--- src/rtl/multi_prio_enc_if.sv ---
// Request/beat bus for multi_prio_enc: a vector goes in, one index per set bit comes out.
interface multi_prio_enc_if #(
  parameter int WIDTH = 8
);
  localparam int IW = $clog2(WIDTH);

  logic [WIDTH-1:0] d;
  logic             in_valid;
  logic             in_ready;
  logic             flush;
  logic [IW-1:0]    q;
  logic             v;
  logic             last;
  logic [IW:0]      rem;
  logic             out_valid;
  logic             out_ready;

  modport slave (
    input  d, in_valid, flush, out_ready,
    output in_ready, q, v, last, rem, out_valid
  );

  modport master (
    output d, in_valid, flush, out_ready,
    input  in_ready, q, v, last, rem, out_valid
  );
endinterface

--- src/rtl/multi_prio_enc.sv ---
// Multi-beat priority encoder: captures a request vector and emits the index of each
// set bit in priority order, one per output handshake.
module multi_prio_enc #(
  parameter int WIDTH     = 8,
  parameter int LSB_FIRST = 0
) (
  input  logic                clk,
  input  logic                rst_n,
  multi_prio_enc_if.slave     bus
);
  localparam int IW = $clog2(WIDTH);

  if (WIDTH < 2) begin : g_width_chk
    $error("multi_prio_enc: WIDTH must be at least 2");
  end

  typedef enum logic {IDLE, BUSY} state_t;

  state_t           state;
  logic [WIDTH-1:0] pend;
  logic [IW-1:0]    q_r;
  logic             v_r;
  logic             last_r;
  logic [IW:0]      rem_r;

  function automatic logic [IW-1:0] first_idx(input logic [WIDTH-1:0] p);
    logic [IW-1:0] idx;
    idx = '0;
    if (LSB_FIRST != 0) begin
      for (int i = WIDTH - 1; i >= 0; i--)
        if (p[i]) idx = IW'(i);
    end else begin
      for (int i = 0; i < WIDTH; i++)
        if (p[i]) idx = IW'(i);
    end
    return idx;
  endfunction

  function automatic logic [IW:0] pop_count(input logic [WIDTH-1:0] p);
    logic [IW:0] c;
    c = '0;
    for (int i = 0; i < WIDTH; i++)
      c = c + (IW+1)'(p[i]);
    return c;
  endfunction

  logic             in_hs;
  logic             out_hs;
  logic             busy_nxt;
  logic [WIDTH-1:0] clr_mask;
  logic [WIDTH-1:0] pend_nxt;
  logic [IW:0]      cnt_nxt;

  assign bus.out_valid = (state == BUSY);
  assign bus.in_ready  = (state == IDLE) |
                         (bus.out_valid & bus.out_ready & last_r & ~bus.flush);
  assign bus.q         = q_r;
  assign bus.v         = v_r;
  assign bus.last      = last_r;
  assign bus.rem       = rem_r;

  assign in_hs    = bus.in_valid & bus.in_ready;
  assign out_hs   = bus.out_valid & bus.out_ready;
  // An all-zero beat (v=0) has no bit to clear.
  assign clr_mask = v_r ? ({{(WIDTH-1){1'b0}}, 1'b1} << q_r) : '0;
  assign busy_nxt = ~bus.flush & (in_hs | ((state == BUSY) & ~(out_hs & last_r)));

  always_comb begin
    pend_nxt = pend;
    if (bus.flush) begin
      pend_nxt = '0;
    end else begin
      if (out_hs) pend_nxt = pend & ~clr_mask;
      if (in_hs)  pend_nxt = bus.d;
    end
  end

  assign cnt_nxt = pop_count(pend_nxt);

  // Beat outputs are registered from the next pending vector so they are valid
  // in the cycle right after the handshake that produced them.
  always_ff @(posedge clk or negedge rst_n) begin
    if (!rst_n) begin
      state  <= IDLE;
      pend   <= '0;
      q_r    <= '0;
      v_r    <= 1'b0;
      last_r <= 1'b0;
      rem_r  <= '0;
    end else begin
      pend <= busy_nxt ? pend_nxt : '0;
      if (busy_nxt) begin
        state  <= BUSY;
        q_r    <= first_idx(pend_nxt);
        v_r    <= |pend_nxt;
        last_r <= (cnt_nxt <= (IW+1)'(1));
        rem_r  <= cnt_nxt;
      end else begin
        state  <= IDLE;
        q_r    <= '0;
        v_r    <= 1'b0;
        last_r <= 1'b0;
        rem_r  <= '0;
      end
    end
  end
endmodule
--- src/flat_wrapper.sv ---
// flat-port wrapper written by rule: the top's interface ports become plain ports
module multi_prio_enc_flat 
#(
  parameter int WIDTH     = 8,
  parameter int LSB_FIRST = 0
)
  (clk, rst_n, bus_d, bus_in_valid, bus_flush, bus_out_ready, bus_in_ready, bus_q, bus_v, bus_last, bus_rem, bus_out_valid);
  multi_prio_enc_if #(.WIDTH(WIDTH)) bus_i ();
  input  logic clk;
  input  logic rst_n;
  input wire logic [$bits(bus_i.d)-1:0] bus_d;
  input wire logic [$bits(bus_i.in_valid)-1:0] bus_in_valid;
  input wire logic [$bits(bus_i.flush)-1:0] bus_flush;
  input wire logic [$bits(bus_i.out_ready)-1:0] bus_out_ready;
  output wire logic [$bits(bus_i.in_ready)-1:0] bus_in_ready;
  output wire logic [$bits(bus_i.q)-1:0] bus_q;
  output wire logic [$bits(bus_i.v)-1:0] bus_v;
  output wire logic [$bits(bus_i.last)-1:0] bus_last;
  output wire logic [$bits(bus_i.rem)-1:0] bus_rem;
  output wire logic [$bits(bus_i.out_valid)-1:0] bus_out_valid;
  assign bus_i.d = bus_d;
  assign bus_i.in_valid = bus_in_valid;
  assign bus_i.flush = bus_flush;
  assign bus_i.out_ready = bus_out_ready;
  assign bus_in_ready = bus_i.in_ready;
  assign bus_q = bus_i.q;
  assign bus_v = bus_i.v;
  assign bus_last = bus_i.last;
  assign bus_rem = bus_i.rem;
  assign bus_out_valid = bus_i.out_valid;
  multi_prio_enc #(.WIDTH(WIDTH), .LSB_FIRST(LSB_FIRST)) u_core (.clk(clk), .rst_n(rst_n), .bus(bus_i));
endmodule
--- config.mk ---
export PLATFORM = asap7
export DESIGN_NAME = multi_prio_enc_flat
export DESIGN_NICKNAME = d
export VERILOG_FILES = /design/src/rtl/multi_prio_enc_if.sv /design/src/rtl/multi_prio_enc.sv /design/src/flat_wrapper.sv
export SDC_FILE = /design/constraint.sdc
export NUM_CORES = 1
export LEC_CHECK = 0
export ABC_CLOCK_PERIOD_IN_PS = 540
export BUFFER_PORTS_ARGS = -buffer_cell BUFx4_ASAP7_75t_R
export CORE_UTILIZATION = 35
export CORNER = BC
export CTS_BUF_LIST = BUFx4_ASAP7_75t_R BUFx8_ASAP7_75t_R BUFx16f_ASAP7_75t_R
export CTS_CLUSTER_SIZE = 24
export DETAILED_ROUTE_END_ITERATION = 7
export PLACE_DENSITY_LB_ADDON = 0.1
export SLEW_MARGIN = 10
export SYNTH_ARGS = -nofsm -noshare
export SYNTH_HDL_FRONTEND = slang
export SYNTH_SLANG_ARGS = --single-unit
--- constraint.sdc ---
# times in ps, capacitances in fF
create_clock -name clk -period 540 [get_ports clk]
set_input_delay 27 -clock clk [delete_from_list [all_inputs] [get_ports clk]]
set_output_delay 27 -clock clk [all_outputs]
set_load 2 [all_outputs]
==> impl_metrics.csv, run 1 <==
group,metric,value,unit
status,status,"complete, no violations",
global_routing,grt_overflow,0,
final_layout,final_cell_mix,"BUFx4 (26), DFFASRHQNx1 (18), TIEHIx1 (18)",
route,routed_wl,368,um
power,p_clk_share,31.2,%
cts,path_clk_slew,16,ps
setup_path,critPathMaxStageDelay,54,ps
final_layout,fin_area,22.1,um2
global_routing,grt_usage,6.14,%
yosys,synth_seq_area_share,38.7,%
die,start_util,37.2,%
final_layout,final_common_cell,"BUFx4",
yosys,synthTopCellsByArea,"DFFASRHQNx1 (39%), AND2x2 (7.5%), AO21x1 (5.0%), FAx1 (4.6%), OAI22x1 (4.1%)",
worst_hold_path,hold_class,"in2async",
route,m3_length,181,um
route,route.detailed.drc,0,
cts,cts_tree,"done",
setup_path,rrSetupSlack,129,ps
placement,dpl.hpwl,300,um
cts,cts.sinks,18,
cts,clock_path_buffers,2,
global_routing,grt_pass1_vias,1244,
setup_path,r2r_cells,11,
die,fp-row-count,25,
die,design.die.area,82.7,um2
route,num_vias,1229,
yosys,ys_warn_count,1,
cts,cts_resized,0,
setup_path,reg2reg_from,"u_core.bus.out_valid$_DFF_PN0_",
power,power,121,uW
yosys,synth_area,17.6,um2
power,max-vdd-ir-drop,1.00,mV
sta,hold_ws,2.44,ps
setup_path,startpoint,"u_core.bus.out_valid$_DFF_PN0_",
setup_path,endpoint,"u_core.bus.last$_DFF_PN0_",
route,vias_per_cell,5.80,
setup_path,cp_num_cells,11,
route,first_pass_iters,2,
yosys,netlist_instances,121,
yosys,yosys.area.top_type,"DFFASRHQNx1",
final_layout,finish.utilization,46.7,%
power,switchingPower,42.3,uW
power,p_seq_share,32.3,%
sta,max-slew-margin-rel,75.3,%
cts,insertion_delay,38,ps
yosys,ys_ff_latch,18,
final_layout,layout.nets,180,
setup_path,cp_max_fo,9,
setup_path,cp_common_cell,"FAx1",
final_layout,area_delta_synth_final,25.6,%
cts,cts_inserted_buffers,3,
power,power_density,5480,mW/mm2
cts,cts_root_buf,"BUFx4",
power,p_sw_share,34.9,%
setup_path,rr_endpoint,"u_core.bus.last$_DFF_PN0_",
route,drt-initial-drc-count,30,
die,core_area,47.4,um2
sta,rsz0062_at_grt,"no",
sta,hold_violations,0,
cts,cts_setup_buffers,0,
route,wl_m4,17,um
route,wl_m2,151,um
sta,skew,1.74,ps
final_layout,n_fill_cell,283,
sta,final_max_slew_viol_count,0,
sta,fin_crit,411,ps
final_layout,drive_above_1_share,42.0,%
sta,worst_pin_slew,79.1,ps
yosys,synth_top_area_share,38.7,%
power,p_leak,0.0112,uW
power,p_comb_share,36.5,%
yosys,synth.avg_cell_area,0.146,um2
setup_path,crit_chain,"AO31x2, AO21x1, OAI22x1, XNOR2x2, FAx1, FAx1, INVx1, FAx1, FAx1, INVx1, AND4x1",
power,internal-power,78.8,uW
cts,ctsHoldBuffers,1,
route,wl_per_cell,1.74,um
final_layout,antennaDiodeCount,0,
sta,period_share,76.1,%
die,die_y,9.09,um
yosys,dominantRegCellSynth,"DFFASRHQNx1",
sta,fmax,2.43,GHz
placement,numPortBuffers,23,
setup_path,crit_buf_inv,2,
setup_path,critical_path_required,567,ps
setup_path,cp_top_family,"adder cells",
die,fp.dieW,9.09,um
global_routing,grt_max_degree,19,
setup_path,start_kind,"register",
job,maxCapViolations,0,
yosys,async_flop_share,100,%
placement,place_area,21.6,um2
sta,setup_viol,0,
setup_path,cp-end-kind,"register",
global_routing,grt_pass1_wl,600,um
setup_path,cp_slowest_cell,"DFFASRHQNx1",
cts,htreeDepth,1,
sta,setup_tns,0,ps
die,pin_count,24,
yosys,synth_cell_type_count,35,
placement,routabilityCongestion,0.501,
route,ant_nets,0,
setup_path,cp.arrival,438,ps
setup_path,timing_worst_setup_path_type,"reg2reg",
logic make-up after synthesis:
logic type                 after synthesis  share of synthesized area [%]
adders and majority gates                4                           4.64
xor gates and xnor gates                 3                           2.73
other                                    1                          0.248
DFF                                     18                           38.7
and+or+nand+nor                         41                           22.5
AOI/OAI and AO/OA                       31                           22.2
buffers and inverters                   23                           8.94
through the flow:
stage | worst slack, ps | cells
finish | 129 | 212
floorplan | 156 | 138
global placement | 101 | 207
CTS | 127 | 212
global route | 106 | 212
detailed placement | 95.6 | 207
worst min-delay path by stage:
stage                                  endpoint  slack [ps]  cells past startpoint
finish              u_core.bus.rem[3]$_DFF_PN0_           2                      2
global route        u_core.bus.rem[1]$_DFF_PN0_           3                      2
CTS                 u_core.bus.rem[1]$_DFF_PN0_           3                      2
detailed placement  u_core.bus.rem[1]$_DFF_PN0_          36                      1
global placement    u_core.bus.rem[1]$_DFF_PN0_          36                      1
floorplan             u_core.bus.last$_DFF_PN0_          10                      0
power groups by stage:
| stage | clock network (uW) | registers (uW) | logic [uW] |
|---|---|---|---|
| 3_5_place_dp | 0 | 40.1 | 44.3 |
| 6_report | 37.8 | 39.1 | 44.2 |
| 3_3_place_gp | 0 | 40.0 | 44.2 |
| 2_1_floorplan | 0 | 39.8 | 34.1 |
| 4_1_cts | 38.4 | 39.2 | 44.6 |
| 5_1_grt | 39.6 | 39.3 | 46.5 |
Yosys cell counts, types with 2 or more instances:
cell / count
AND3x1: 2
NOR2x1: 5
NAND3x1: 2
OR4x1: 2
XNOR2x2: 3
DFFASRHQNx1: 18
OA21x2: 5
OR2x2: 2
AND2x2: 15
AO21x1: 10
INVx1: 12
OAI22x1: 5
FAx1: 4
AND4x1: 2
AOI221x1: 2
NAND2x1: 6
NAND2x2: 2
INVx2: 5
OA211x2: 3
per-layer routing:
layer / vias up / global-route usage [%] / share of wire (%)
M7: - / 0 / 0
M6: 0 / 0 / 0
M5: 0 / 2.76 / 4.6
M4: 20 / 0.982 / 4.6
M3: 48 / 12.3 / 49
M2: 699 / 13.7 / 41
M1: 462 / - / -
cell type report:
cell class	instances	area (um2)	area share, %
Sequential cell	18	6.82	30.9
Clock buffer	4	0.481	2.18
Tie cell	18	0.787	3.56
Timing Repair Buffer	24	2.42	10.9
Multi-Input combinational cell	79	9.17	41.5
Inverter	19	0.977	4.42
Tap cell	50	1.46	6.59
registers in the layout (all words and copies together) (netlist names):
register	count
u_core.bus.v	1
u_core.bus.last	1
u_core.bus.rem	4
u_core.pend	8
u_core.bus.q	3
u_core.bus.out_valid	1
(Power assumes the default switching activity.)
==> run 2: changes to the inputs <==
--- a/config.mk
+++ b/config.mk
@@ -5,7 +5,8 @@
 export SDC_FILE = /design/constraint.sdc
 export NUM_CORES = 1
 export LEC_CHECK = 0
-export ABC_CLOCK_PERIOD_IN_PS = 540
+export ABC_AREA = 1
+export ABC_CLOCK_PERIOD_IN_PS = 400
 export BUFFER_PORTS_ARGS = -buffer_cell BUFx4_ASAP7_75t_R
 export CORE_UTILIZATION = 35
 export CORNER = BC
==> constraint.sdc (replaced) <==
# times in ps, capacitances in fF
create_clock -name clk -period 400 [get_ports clk]
set_input_delay 20 -clock clk [delete_from_list [all_inputs] [get_ports clk]]
set_output_delay 20 -clock clk [all_outputs]
set_load 2 [all_outputs]
==> run 2 against run 1 <==
Global-route usage down 0.49 points. Critical path depth up 4. Cell area up 20%. Sequential power up 38%. Register-to-register slack worse by 120 ps. Clock power up 3%. Critical endpoint unchanged. Die area up 7.3%. Combinational power up 93%. Routed wire length up 2.7%. Worst hold slack better by 12 ps. Core utilization up 2.9 points.
==> impl_metrics.csv, run 2 <==
group,metric,value,unit
setup_path,cp_max_fo,4,
yosys,synthTopCellsByArea,"DFFASRHQNx1 (35%), AOI21x1 (7.3%), NAND2x1 (6.8%), NOR2x1 (6.8%), INVx1 (5.9%)",
placement,numPortBuffers,23,
final_layout,regArea,6.82,um2
yosys,netlist_instances,143,
final_layout,drive_above_1_share,36.8,%
route,vias_per_cell,5.05,
setup_path,cp.arrival,415,ps
sta,setup_viol,0,
placement,place_inst,252,
yosys,synth_top_area_share,35.4,%
yosys,synth_area,19.3,um2
sta,period_share,97.1,%
die,fp-row-count,27,
yosys,synth_most_common_cell,"INVx1",
cts,insertion_delay,38,ps
setup_path,crit_chain,"INVx5, OAI21x1, NAND3x2, INVx8, NOR2x2, NOR2x2, OR2x6, NAND2x2, FAx1, FAx1, INVx1, FAx1, FAx1, NOR2x1, OA211x2",
sta,fin_ws,11.7,ps
power,max-vdd-ir-drop,1.42,mV
route,drt-initial-drc-count,15,
final_layout,fin_area,26.6,um2
setup_path,cp-end-kind,"register",
setup_path,cp_slowest_cell,"FAx1",
sta,rsz0062_at_grt,"yes",
sta,max-slew-margin-rel,81.1,%
setup_path,start_kind,"register",
yosys,ys_warn_count,1,
yosys,synth_compound_area_share,16.0,%
cts,cts_tree,"done",
yosys,synth_common_cells,"INVx1 (26), DFFASRHQNx1 (18), NAND2x1 (15), NOR2x1 (15), AOI21x1 (12)",
die,design.die.area,88.7,um2
setup_path,critical_path_required,426,ps
yosys,synth-xor-area-share,0.908,%
setup_path,rrSetupSlack,12,ps
cts,path_clk_slew,15,ps
global_routing,grt_pass1_wl,611,um
global_routing,grt_max_degree,19,
yosys,synth.avg_cell_area,0.135,um2
setup_path,critPathMaxStageDelay,55,ps
yosys,async_flop_share,100,%
die,fp.dieW,9.42,um
die,core_area,53.5,um2
final_layout,layout.nets,228,
final_layout,final_cell_mix,"INVx1 (26), BUFx4 (26), BUFx3 (20)",
sta,fmax,2.58,GHz
final_layout,final_cells,263,
setup_path,timing_worst_setup_path_type,"reg2reg",
placement,routabilityCongestion,0.536,
global_routing,grt_usage,5.65,%
cts,cts_root_buf,"BUFx4",
sta,skew,1.76,ps
power,power_density,6710,mW/mm2
die,die_y,9.42,um
final_layout,antennaDiodeCount,0,
yosys,synth-simple-area-share,34.9,%
final_layout,largest_reg_flops,8,
sta,final_max_slew_viol_count,0,
final_layout,multiInputGateArea,11.1,um2
final_layout,finish.utilization,49.6,%
die,pin_count,24,
yosys,synth-adder-area-share,4.24,%
sta,hold_violations,0,
final_layout,n_fill_cell,300,
job,maxCapViolations,0,
sta,worst_pin_slew,60.6,ps
yosys,dominantRegCellSynth,"DFFASRHQNx1",
cts,cts_inserted_buffers,3,
cts,clock_path_buffers,2,
final_layout,area_delta_synth_final,37.8,%
cts,htreeDepth,1,
route,routed_wl,378,um
global_routing,grt_pass1_vias,1354,
yosys,synth_seq_area_share,35.4,%
sta,fin_crit,388,ps
yosys,synth_cell_type_count,24,
status,status,"complete, no violations",
power,power,178,uW
route,num_vias,1328,
yosys,ys_ff_latch,18,
worst_hold_path,hold_class,"in2async",
die,start_util,36.0,%
placement,post-place-ws,-3.47,ps
final_layout,top_register,"u_core.pend",
route,ant_nets,0,
route,first_pass_iters,3,
route,route.detailed.drc,0,
placement,dpl.hpwl,323,um
yosys,yosys.area.top_type,"DFFASRHQNx1",
cts,cts.sinks,18,
route,wl_per_cell,1.44,um
placement,place_area,25.4,um2
setup_path,cp_common_cell,"FAx1",
global_routing,grt_overflow,0,
power,p_leak,0.0145,uW
yosys,synth_comb_area_leader,"simple AND/OR/NAND/NOR gates",
==> run 2: logic make-up after synthesis <==
| logic type | Yosys count |
|---|---|
| flip-flops | 18 |
| buffers and inverters | 31 |
| AO/OA/AOI/OAI | 26 |
| AND/OR/NAND/NOR | 62 |
| XOR/XNOR | 1 |
| adder cells (fa/ha/maj) | 4 |
| other | 1 |
==> run 2: final cells by class <==
class,count,area share [%]
multi-input combinational,93,41.7
sequential,18,25.7
timing repair buffer,47,17.0
tap,54,5.93
inverter,30,5.65
tie,18,2.96
clock buffer,3,1.15
==> run 2: where the power goes <==
group / total, uW / switching [uW] / internal [uW] / leakage (uW)
logic: 85.4 / 48.0 / 37.4 / 0.0124
clock network: 38.9 / 20.8 / 18.1 / 0.000228
registers: 54.1 / 3.75 / 50.4 / 0.00188
==> run 2: worst max-delay path, delay by kind of cell, from the launching register on <==
kind / cells / cell delay (ps)
adders and majority gates: 4 / 169
and+or+nand+nor: 6 / 84
DFF: 1 / 53
AOI/OAI and AO/OA: 2 / 34
buffers and inverters: 3 / 32
==> run 2: final timing paths <==
check	startpoint	to	cells after the start
max	u_core.bus.out_valid$_DFF_PN0_	u_core.bus.last$_DFF_PN0_	15
min	rst_n	u_core.bus.rem[3]$_DFF_PN0_	3
max reg2reg	u_core.bus.out_valid$_DFF_PN0_	u_core.bus.last$_DFF_PN0_	15
min reg2reg	u_core.pend[6]$_DFF_PN0_	u_core.pend[6]$_DFF_PN0_	3
max in group asynchronous	rst_n	u_core.pend[2]$_DFF_PN0_	3
min in group clk	bus_d[5]	u_core.pend[5]$_DFF_PN0_	4
==> run 2: per-layer routing <==
layer  global-route usage (%)  routed length [um]
M4                       1.35                  19
M5                       2.09                  13
M7                          0                   0
M2                       12.1                 149
M3                       11.8                 195
M6                          0                   0
==> run 2: what timing repair did <==
action / 4_1_cts / 5_1_grt
pin swaps: 5 / 6
hold endpoints to repair: 18 / 0
setup buffers: 3 / 3
endpoints found under the setup margin: 1 / 2
hold buffers: 2 / 0
gates resized for setup: 2 / 1
==> run 2: metrics by stage <==
stage / setup TNS [ps] / hold WS, ps
floorplan: -9.24 / 3.10
global placement: 0 / 29.1
detailed placement: -3.47 / 29.1
CTS: -0.198 / 14.2
global route: -6.57 / 14.9
finish: 0 / 14.8
